$ cat src/rtl/dt_pkg.sv
// Shared image constants and sequencing state type for the distance-transform blocks.
package dt_pkg;

  localparam int IMG_W     = 128;
  localparam int IMG_H     = 128;
  localparam int WORD_BITS = 16;
  localparam int PIX_AW    = 14;
  localparam int WORD_AW   = 10;

  typedef enum logic [1:0] {
    IDLE   = 2'd0,
    STREAM = 2'd1,
    FLUSH  = 2'd2,
    DONE   = 2'd3
  } dt_state_e;

endpackage

$ cat src/rtl/dt_pack_shreg.sv
// MSB-first 16-bit packer: shifts one bit per enabled cycle into the LSB and
// presents the completed word, with a one-cycle valid, the cycle after the
// 16th bit arrives. The output word holds until the next word completes.
module dt_pack_shreg
  import dt_pkg::*;
(
  input  logic                 clk,
  input  logic                 rst,
  input  logic                 clr,
  input  logic                 en,
  input  logic                 bit_in,
  output logic [WORD_BITS-1:0] word,
  output logic                 word_vld
);

  logic [WORD_BITS-1:0] sh_q, sh_d;
  logic [WORD_BITS-1:0] word_q, word_d;
  logic [3:0]           fill_q, fill_d;
  logic                 vld_q, vld_d;

  // Shift, count fill and latch the word on the 16th bit.
  always_comb begin
    sh_d   = sh_q;
    word_d = word_q;
    fill_d = fill_q;
    vld_d  = 1'b0;
    if (clr) begin
      fill_d = 4'd0;
    end else if (en) begin
      sh_d   = {sh_q[WORD_BITS-2:0], bit_in};
      fill_d = fill_q + 4'd1;
      if (fill_q == 4'd15) begin
        word_d = sh_d;
        vld_d  = 1'b1;
      end
    end
  end

  // State registers.
  always_ff @(posedge clk or negedge rst) begin
    if (!rst) begin
      sh_q   <= '0;
      word_q <= '0;
      fill_q <= 4'd0;
      vld_q  <= 1'b0;
    end else begin
      sh_q   <= sh_d;
      word_q <= word_d;
      fill_q <= fill_d;
      vld_q  <= vld_d;
    end
  end

  assign word     = word_q;
  assign word_vld = vld_q;

endmodule

$ cat src/rtl/dt_bitpack.sv
// Streams the distance map out of the result RAM, thresholds each pixel and
// writes the packed bit-plane image.
//
// state  | meaning
// IDLE   | waiting for start
// STREAM | issuing pixel reads 0..16383
// FLUSH  | reads done, draining the last pixel and last word write
// DONE   | one-cycle completion pulse
module dt_bitpack
  import dt_pkg::*;
#(
  parameter int PIX_AW  = 14,
  parameter int WORD_AW = 10
) (
  input  logic               clk,
  input  logic               rst,
  input  logic               start,
  input  logic [7:0]         thr,
  output logic               busy,
  output logic               done,
  output logic               res_rd,
  output logic [PIX_AW-1:0]  res_addr,
  input  logic [7:0]         res_di,
  output logic               pk_wr,
  output logic [WORD_AW-1:0] pk_addr,
  output logic [15:0]        pk_do,
  output logic [14:0]        pk_cnt
);

  localparam logic [PIX_AW-1:0] PIX_LAST = '1;

  dt_state_e          state_q, state_d;
  logic [7:0]         thr_q, thr_d;
  logic               res_rd_q, res_rd_d;
  logic [PIX_AW-1:0]  res_addr_q, res_addr_d;
  logic               vld_q, vld_d;
  logic [WORD_AW-1:0] pk_addr_q, pk_addr_d;
  logic [14:0]        pk_cnt_q, pk_cnt_d;
  logic               clr;
  logic               pix_bit;
  logic               word_vld;
  logic [15:0]        word;

  assign pix_bit = (res_di >= thr_q);

  // Sequencing, read issue, one-bit counting and packed address advance.
  always_comb begin
    state_d    = state_q;
    thr_d      = thr_q;
    res_rd_d   = res_rd_q;
    res_addr_d = res_addr_q;
    vld_d      = res_rd_q;
    pk_addr_d  = pk_addr_q;
    pk_cnt_d   = pk_cnt_q;
    clr        = 1'b0;

    if (vld_q && pix_bit) pk_cnt_d = pk_cnt_q + 15'd1;
    if (word_vld)         pk_addr_d = pk_addr_q + 1'b1;

    case (state_q)
      IDLE: begin
        if (start) begin
          thr_d      = thr;
          pk_cnt_d   = 15'd0;
          res_addr_d = '0;
          res_rd_d   = 1'b1;
          clr        = 1'b1;
          state_d    = STREAM;
        end
      end
      STREAM: begin
        if (res_addr_q == PIX_LAST) begin
          res_rd_d = 1'b0;
          state_d  = FLUSH;
        end else begin
          res_addr_d = res_addr_q + 1'b1;
        end
      end
      FLUSH: begin
        if (word_vld && !vld_q) state_d = DONE;
      end
      DONE: begin
        state_d = IDLE;
      end
      default: begin
        state_d = IDLE;
      end
    endcase
  end

  // State registers.
  always_ff @(posedge clk or negedge rst) begin
    if (!rst) begin
      state_q    <= IDLE;
      thr_q      <= 8'd0;
      res_rd_q   <= 1'b0;
      res_addr_q <= '0;
      vld_q      <= 1'b0;
      pk_addr_q  <= '0;
      pk_cnt_q   <= 15'd0;
    end else begin
      state_q    <= state_d;
      thr_q      <= thr_d;
      res_rd_q   <= res_rd_d;
      res_addr_q <= res_addr_d;
      vld_q      <= vld_d;
      pk_addr_q  <= pk_addr_d;
      pk_cnt_q   <= pk_cnt_d;
    end
  end

  dt_pack_shreg u_shreg (
    .clk      (clk),
    .rst      (rst),
    .clr      (clr),
    .en       (vld_q),
    .bit_in   (pix_bit),
    .word     (word),
    .word_vld (word_vld)
  );

  assign busy     = (state_q != IDLE);
  assign done     = (state_q == DONE);
  assign res_rd   = res_rd_q;
  assign res_addr = res_addr_q;
  assign pk_wr    = word_vld;
  assign pk_addr  = pk_addr_q;
  assign pk_do    = word;
  assign pk_cnt   = pk_cnt_q;

endmodule

$ cat config.mk
export PLATFORM = asap7
export DESIGN_NAME = dt_bitpack
export DESIGN_NICKNAME = d
export VERILOG_FILES = /design/src/rtl/dt_pkg.sv /design/src/rtl/dt_pack_shreg.sv /design/src/rtl/dt_bitpack.sv
export SDC_FILE = /design/constraint.sdc
export NUM_CORES = 1
export LEC_CHECK = 0
export ABC_AREA = 1
export BUFFER_PORTS_ARGS = -buffer_cell BUFx2_ASAP7_75t_R
export CAP_MARGIN = 25
export CORE_ASPECT_RATIO = 0.9
export CORE_MARGIN = 2.5
export CORE_UTILIZATION = 30
export CORNER = TC
export DETAILED_ROUTE_END_ITERATION = 10
export HOLD_SLACK_MARGIN = 2.0
export SYNTH_ARGS = -nofsm -noshare
export SYNTH_HDL_FRONTEND = slang
export SYNTH_SLANG_ARGS = --single-unit
$ cat constraint.sdc
# times in ps, capacitances in fF
create_clock -name clk -period 860 [get_ports clk]
set_input_delay 86 -clock clk [delete_from_list [all_inputs] [get_ports clk]]
set_output_delay 86 -clock clk [all_outputs]
set_load 1 [all_outputs]
### After elaboration in Yosys (flattened, before gate mapping)

Cells that the tools add are included.

| storage, ports and cells | value |
|---|---|
| output and inout bits | 59 |
| bits in registers | 87 |
| logic and storage cells | 59 |
| bits of input ports | 19 |

| cells by class | value |
|---|---|
| reduce and logical (&&, ||, !) cells | 13 |
| add/sub/neg operators | 4 |
| bitwise operators | 1 |
| equality and inequality tests | 9 |
| multiplexer cells | 20 |
| $lt $le $gt $ge | 1 |

Operators with widths:

| kind | number |
|---|---|
| 2-to-1 mux 15 bit | 3 |
| 2-to-1 mux 14 bit | 2 |
| case mux 14 bit (2 select lines) | 1 |
| adder 15 x 1 -> 15 bit (second input constant) | 1 |
| adder 14 x 1 -> 14 bit (second input constant) | 1 |
| == test 14 bit (second input constant) | 1 |
| AND reduction 3 bit | 4 |
| adder 10 x 1 -> 10 bit (second input constant) | 1 |
| greater-or-equal comparator 8 bit | 1 |
| 2-to-1 mux 4 bit | 2 |
| != test 2 bit (second input constant) | 4 |
| case mux 2 bit (4 select lines) | 1 |
| 2-to-1 mux 1 bit | 7 |
| 2-to-1 mux 2 bit | 3 |
| nonzero test 2 bit | 3 |
| adder 4 x 1 -> 4 bit (second input constant) | 1 |
| == test 2 bit (second input constant) | 2 |
| == test 4 bit (second input constant) | 1 |
| AND reduction 2 bit | 2 |
| == test 2 x 1 -> 1 bit (second input constant) | 1 |
| logical AND 1 bit | 2 |
| logical NOT 2 bit | 1 |
| case mux 1 bit (2 select lines) | 1 |
| logical NOT 1 bit | 1 |
| NOT 1 bit | 1 |

### Depth between registers and ports, before layout

Gate-level depths: netlist (run 1).

| logic depth | value |
|---|---|
| depth after elaboration | 5 |
| depth in mapped cells | 8 |
| gate-level depth less buffers | 8 |

### Cells and area by module

Synthesis (run 1) repeated with hierarchy kept, for this count alone.

| second synthesis, totals | value |
|---|---|
| cell total of the unflattened synthesis | 491 |
| area total of the unflattened synthesis | 71.661 µm² |

By module, submodules not included:

| module | cells an instance | times used | sequential area each (µm²) | area an instance (µm²) |
|---|---|---|---|---|
| dt_bitpack | 340 | 1 | 19.333 | 47.020 |
| dt_pack_shreg | 151 | 1 | 13.647 | 24.640 |

### Worst setup path after synthesis (run 1)

OpenSTA, ideal clock, no wires.

| timing | value |
|---|---|
| kind | in2reg |
| from | input port res_di[5] |
| to | register pk_cnt_q[7] (netlist: pk_cnt[7]) |
| setup time | 27.6 ps |
| buffers on the path | 1 |
| setup slack | 571.8 ps |
| data arrival time | 260.5 ps |
| stages | 8 |
| required time | 832.4 ps |
| cells stage by stage | XOR2x2 NAND2x1 NOR2x1 OAI21x1 AOI21x1 BUFx6f NOR2x1 AOI211x1 |

| on the way | value |
|---|---|
| cells in the longest elaborated chain, start to end | 5 |

Ends and longest elaborated chain:

| element | RTL line | text |
|---|---|---|
| start, declared | dt_bitpack.sv:23 | `input logic [7:0] res_di,` |
| greater-or-equal comparator 8 bit * | dt_bitpack.sv:44 | `assign pix_bit = (res_di >= thr_q);` |
| logical AND 1 bit * | dt_bitpack.sv:57 | `if (vld_q && pix_bit) pk_cnt_d = pk_cnt_q + 15'd1;` |
| 2-to-1 mux 15 bit * | dt_bitpack.sv:57 |  |
| 2-to-1 mux 15 bit | dt_bitpack.sv:62 | `if (start) begin` |
| 2-to-1 mux 15 bit * | dt_bitpack.sv:60 | `case (state_q)` |
| named net pk_cnt_d[7] | dt_bitpack.sv:38 | `logic [14:0] pk_cnt_q, pk_cnt_d;` |
| end signal, assigned | dt_bitpack.sv:108 | `pk_cnt_q <= pk_cnt_d;` |
| end, declared | dt_bitpack.sv:38 |  |

The timed path passes the listed nets; every way through them passes the cells marked *.
A chain may end at the register's enable or synchronous reset.

### Final worst setup path (run 1)

| timing | value |
|---|---|
| from | register state_q[0] |
| to | register u_shreg.word_q[4] (netlist: u_shreg.word[4]) |

| on the way | value |
|---|---|
| cells in the longest elaborated chain, start to end | 4 |

Ends and longest elaborated chain:

| element | RTL line | text |
|---|---|---|
| start, declared | dt_bitpack.sv:32 | `dt_state_e state_q, state_d;` |
| start signal, assigned | dt_bitpack.sv:102 | `state_q <= state_d;` |
| logical NOT 2 bit | dt_bitpack.sv:60 |  |
| 2-to-1 mux 1 bit | dt_bitpack.sv:60 |  |
| NOT 1 bit (no line) | -- |  |
| AND reduction 3 bit (no line) | -- |  |
| end signal, assigned | dt_pack_shreg.sv:48 | `word_q <= word_d;` |
| end, declared | dt_pack_shreg.sv:17 | `logic [WORD_BITS-1:0] word_q, word_d;` |

Every way passes these cells.

==> results of run 1 <==
per-stage QoR:
stage | hold WS, ps | instances | utilization (%) | setup WS, ps
detailed placement | 57.5 | 723 | 36.4 | 372
global route | 17.5 | 739 | 37.2 | 366
finish | 22.1 | 739 | 37.2 | 384
global placement | 56.7 | 722 | 36.3 | 380
CTS | 24.6 | 739 | 37.2 | 387
floorplan | 55.2 | 554 | - | 572
cell usage in the layout, fill, tap and decap left out, drive strengths merged:
master     count
NAND2         33
TIEHI         87
OA211          1
NOR3           3
XOR2          15
NAND3         15
BUF           92
AOI22          1
OAI21         18
OAI22          2
OR2            1
AND3          15
AO21          49
DFFASRHQN     87
OA21          10
AOI211         2
AND2          19
AND4           2
INV           89
AO32           1
NOR2          71
OR3            8
AOI21         16
area by class of cell:
class | count | area share (%)
clock inverter | 5 | 0.616
multi-input combinational | 282 | 36.3
clock buffer | 11 | 1.49
sequential | 87 | 41.0
tap | 102 | 3.70
tie | 87 | 4.73
timing repair buffer | 81 | 7.51
inverter | 84 | 4.66
cell families (layout without fill, tap and decap cells):
family	after synthesis	in the layout	share of synthesized area, %
AOI/OAI and AO/OA	100	100	15.3
xor gates and xnor gates	15	15	3.62
buffers and inverters	98	181	7.40
DFF	87	87	49.1
other	1	87	0.0651
and+or+nand+nor	167	167	24.5
worst max-delay path, stage by stage, from the launching register on:
cell and delay (ps):
DFFASRHQNx1 85, AND3x1 26, BUFx3 46, NOR2x1 20, BUFx3 54, AND3x1 152, NOR2x1 39, AO21x1 30
report_power, final:
part           total, mW  internal [mW]  switching [mW]
Combinational     0.0122        0.00385         0.00830
Clock             0.0729         0.0283          0.0446
Sequential        0.0769         0.0761        0.000779
final timing paths:
path / from / end / slack [ps] / cells past startpoint
worst max-delay path: state_q[0] / u_shreg.word[4] / 384 / 7
worst min-delay path: rst / pk_addr[9] / 22 / 1
worst max register to register: state_q[0] / u_shreg.word[4] / 384 / 7
worst min register to register: res_rd / res_rd / 56 / 1
max in group asynchronous: rst / u_shreg.word_vld / 703 / 2
min in group clk: thr[6] / thr_q[6] / 37 / 2
routing by layer:
layer  global-route usage (%)  up-vias  share of wire [%]
M1                          -     1696                  -
M2                       9.52     2404                 41
M5                       1.25        0                3.6
M7                          0        -                  0
M4                       2.39       48                9.9
M6                          0        0                  0
M3                       7.91      194                 45
registers in the layout, indices dropped and copies added (netlist names):
signal            count
state_q               2
u_shreg.sh_q         15
res_rd                1
pk_cnt               15
u_shreg.word_vld      1
vld_q                 1
pk_addr              10
u_shreg.fill_q        4
thr_q                 8
u_shreg.word         16
res_addr             14
==> results.sh, run 1 <==
export IMPL_status="finished clean"
export IMPL_crit_path_end_kind="flop"
export IMPL_path_class="reg -> reg"
export IMPL_pin_count=78
export IMPL_multi_input_area_sq_um=29.2
export IMPL_cts_sinks=87
export IMPL_max_cap_violations=0
export IMPL_fillCellCount=1049
export IMPL_dr_wl_m3_microns=626
export IMPL_portBuffers=77
export IMPL_synth_top_cell_area_share_pct=49.1
export IMPL_rsz0062_at_grt="no"
export IMPL_grt_ovfl_total=0
export IMPL_via_per_inst=5.88
export IMPL_total_power_mw=0.162
export IMPL_dpl_hpwl_microns=1040
export IMPL_fp_dieW_microns=20.8
export IMPL_wl_m4_microns=136
export IMPL_p_leak_nw=62.4
export IMPL_vias=4342
export IMPL_fp_dieH_microns=19.2
export IMPL_holdBufCountCts=0
export IMPL_yosys_warnings=1
export IMPL_wl_microns=1380
export IMPL_drv_slew=0
export IMPL_ys_top_cells_by_count="DFFASRHQNx1, INVx1, NOR2x1"
export IMPL_area_growth_pct=19.7
export IMPL_worstPathArrival_ps=536
export IMPL_setup_viol=0
export IMPL_synthArstFlopShare_pct=100
export IMPL_hold_violations=0
export IMPL_post_cts_resized=0
export IMPL_grt_pass1_wl_microns=2220
export IMPL_firstDrtPassIters=4
export IMPL_routedWlPerCell_microns=1.86
export IMPL_worstMarginPinSlew_ps=284
export IMPL_ys_seq_area_share_pct=49.1
export IMPL_postCtsSetupRepairBufs=0
export IMPL_cts_tree="built"
export IMPL_netlist_instances=468
export IMPL_ys_types=32
export IMPL_syn_area_sq_um=67.2
export IMPL_worstPathMaxFanout=33
export IMPL_synth_area_per_cell_sq_um=0.144
export IMPL_drt_iter0_drc=99
export IMPL_hold_class="in -> async"
export IMPL_ys_flop_type="DFFASRHQNx1"
export IMPL_period_share_pct=55.3
export IMPL_drive_above_1_share_pct=23.4
export IMPL_numCtsBuffers=9
export IMPL_vdd_drop_max_v=0.000823
export IMPL_tns_ps=0
export IMPL_place_gp_congestion=0.528
export IMPL_nets=651
export IMPL_wl_m2_microns=562
export IMPL_core_sq_um=216
export IMPL_n_antenna_cell=0
export IMPL_clock_root_buffer="BUFx4"
export IMPL_dpl_instance_area_sq_um=78.7
export IMPL_yosys_area_top_type="DFFASRHQNx1"
export IMPL_clock_path_buffers=2
export IMPL_htreeDepth=3
export IMPL_grt_pass1_vias=4233
export IMPL_ys_seq_elements=87
export IMPL_fmax_mhz=2100
export IMPL_finalCriticalPeriod_ps=476
export IMPL_seqCellArea_sq_um=33.0
export IMPL_power_density_nw_per_um2=2010
export IMPL_track_usage_pct=4.29
export IMPL_synth_most_common_cell="DFFASRHQNx1"
export IMPL_rows=51
export IMPL_design_area_sq_um=80.4
export IMPL_dieArea_sq_um=399
export IMPL_initial_core_util_pct=31.0
export IMPL_insertion_delay_ps=67
export IMPL_clkSlewWorstSetupHoldPaths_ps=28
export IMPL_grt_max_degree=54
export IMPL_cp_required_ps=920
export IMPL_slew_headroom_pct=11.2
export IMPL_fin_skew_ps=5.49
export IMPL_drc=0
export IMPL_synth_area_top_cells="DFFASRHQNx1, NOR2x1, AO21x1"
export IMPL_startpoint_type="flop"
export IMPL_ant_nets=0
No activity file was read; power rests on OpenSTA's default activity.
==> run 2: changes to the inputs <==
- clock period: 860 -> 435 ps (I/O delays scaled with it)
==> run 2 against run 1 <==
Against the previous run: design area grew 1.6%; clock power increased by 100%; global-route usage hardly changed; hold slack got worse by 14 ps; combinational power up 110%; register-to-register slack worse by 290 ps; largest power group unchanged.
==> results.sh, run 2 (synthesized netlist as in run 1, its figures left out) <==
export IMPL_n_antenna_cell=0
export IMPL_wl_microns=1370
export IMPL_portBuffers=77
export IMPL_cpPeakStageDelay_ps=87
export IMPL_tns_ps=0
export IMPL_cp_required_ps=483
export IMPL_drv_slew=0
export IMPL_status="finished clean"
export IMPL_vdd_drop_max_v=0.00141
export IMPL_largest_reg_flops=16
export IMPL_ant_nets=0
export IMPL_hold_violations=0
export IMPL_core_sq_um=216
export IMPL_critical_path_slowest_cell="DFFASRHQNx1"
export IMPL_grt_pass1_wl_microns=2190
export IMPL_critPathBufInv=0
export IMPL_numCtsBuffers=9
export IMPL_drc=0
export IMPL_area_growth_pct=21.7
export IMPL_routedWlPerCell_microns=1.82
export IMPL_fin_skew_ps=5.42
export IMPL_startpoint_type="flop"
export IMPL_critPathTopFamily="simple AND/OR/NAND/NOR gates"
export IMPL_clkSlewWorstSetupHoldPaths_ps=31
export IMPL_htreeDepth=3
export IMPL_via_per_inst=5.85
export IMPL_rsz0062_at_grt="no"
export IMPL_drive_above_1_share_pct=24.8
export IMPL_initial_core_util_pct=31.0
export IMPL_period_share_pct=77.4
export IMPL_drt_iter0_drc=113
export IMPL_worstPathArrival_ps=385
export IMPL_total_power_mw=0.324
export IMPL_insertion_delay_ps=67
export IMPL_final_util_pct=37.8
export IMPL_design_area_sq_um=81.7
export IMPL_post_cts_resized=0
export IMPL_worstPathCellList="NOR2x2, NAND3x2, NOR3x2, NAND3x2, OAI21x1, NAND2x2, OAI21x1"
export IMPL_final_cell_mix="DFFASRHQNx1, TIEHIx1, BUFx2, INVx1, NOR2x1"
export IMPL_worstPathMaxFanout=10
export IMPL_vias=4390
export IMPL_dieArea_sq_um=399
export IMPL_dpl_hpwl_microns=1060
export IMPL_p_leak_nw=63.3
export IMPL_fp_dieH_microns=19.2
export IMPL_dpl_instance_area_sq_um=78.9
export IMPL_pin_count=78
export IMPL_slew_headroom_pct=35.5
export IMPL_grt_max_degree=57
export IMPL_firstDrtPassIters=2
export IMPL_fp_dieW_microns=20.8
export IMPL_finalCriticalPeriod_ps=337
export IMPL_setup_viol=0
export IMPL_place_gp_congestion=0.524
export IMPL_track_usage_pct=4.25
export IMPL_clock_root_buffer="BUFx4"
export IMPL_rows=51
export IMPL_clock_path_buffers=2
export IMPL_crit_path_end_kind="flop"
export IMPL_path_class="reg -> reg"
export IMPL_worstMarginPinSlew_ps=206
export IMPL_nets=663
export IMPL_max_cap_violations=0
export IMPL_hold_class="in -> async"
export IMPL_cts_sinks=87
export IMPL_grt_ovfl_total=0
export IMPL_grt_pass1_vias=4151
export IMPL_power_density_nw_per_um2=3970
export IMPL_fmax_mhz=2970
export IMPL_cts_tree="built"
run 2: changes by cell type in the layout (fill, tap and decap cells not counted), sizes merged:
cell,before,now
BUF,92,103
INV,89,88
CKINVDC,0,2
run 2: final timing paths:
path,startpoint,to,slack (ps),cells past startpoint
worst min-delay path,rst,pk_addr[6],8,2
min in group clk,start,state_q[0],10,4
max in group asynchronous,rst,res_addr[8],324,3
worst max register to register,res_addr[0],res_addr[1],98,7
worst max-delay path,res_addr[0],res_addr[1],98,7
worst min register to register,res_rd,res_rd,56,1
run 2: cell type report:
cell class	count	area, sq um
tie cells	87	3.81
inverters	84	3.75
clock buffers	10	1.09
fillers	1108	135
repair buffers	93	6.90
multi-input cells	282	29.2
clock inverters	6	1.05
flip-flops and latches	87	33.0
well taps	102	2.97
run 2: metal layers:
| layer | vias to the layer above | global-route usage, % | routed length (microns) |
|---|---|---|---|
| M7 | - | 0 | 0 |
| M6 | 0 | 0 | 0 |
| M5 | 0 | 1.05 | 45 |
| M4 | 44 | 2.54 | 133 |
| M3 | 160 | 8.08 | 641 |
| M2 | 2467 | 9.13 | 549 |
| M1 | 1719 | - | - |
run 2: power by group:
group	switching [mW]	leakage [nW]	internal (mW)
clock	0.0924	2.09	0.0543
sequential	0.00153	13.8	0.150
combinational	0.0169	47.4	0.00881
run 2: per-stage QoR:
stage / hold WS, ps / worst slack, ps / std cells
2_1_floorplan: 22.3 / 156 / 554
3_3_place_gp: 56.9 / 102 / 726
3_5_place_dp: 57.2 / 96.5 / 726
4_1_cts: 7.27 / 96.4 / 751
5_1_grt: 5.76 / 81.8 / 751
6_report: 7.90 / 98.5 / 751
run 2: repair_timing:
action,4_1_cts,5_1_grt
endpoints found under the hold margin,12,0
hold buffers,9,0
setup buffers,0,0
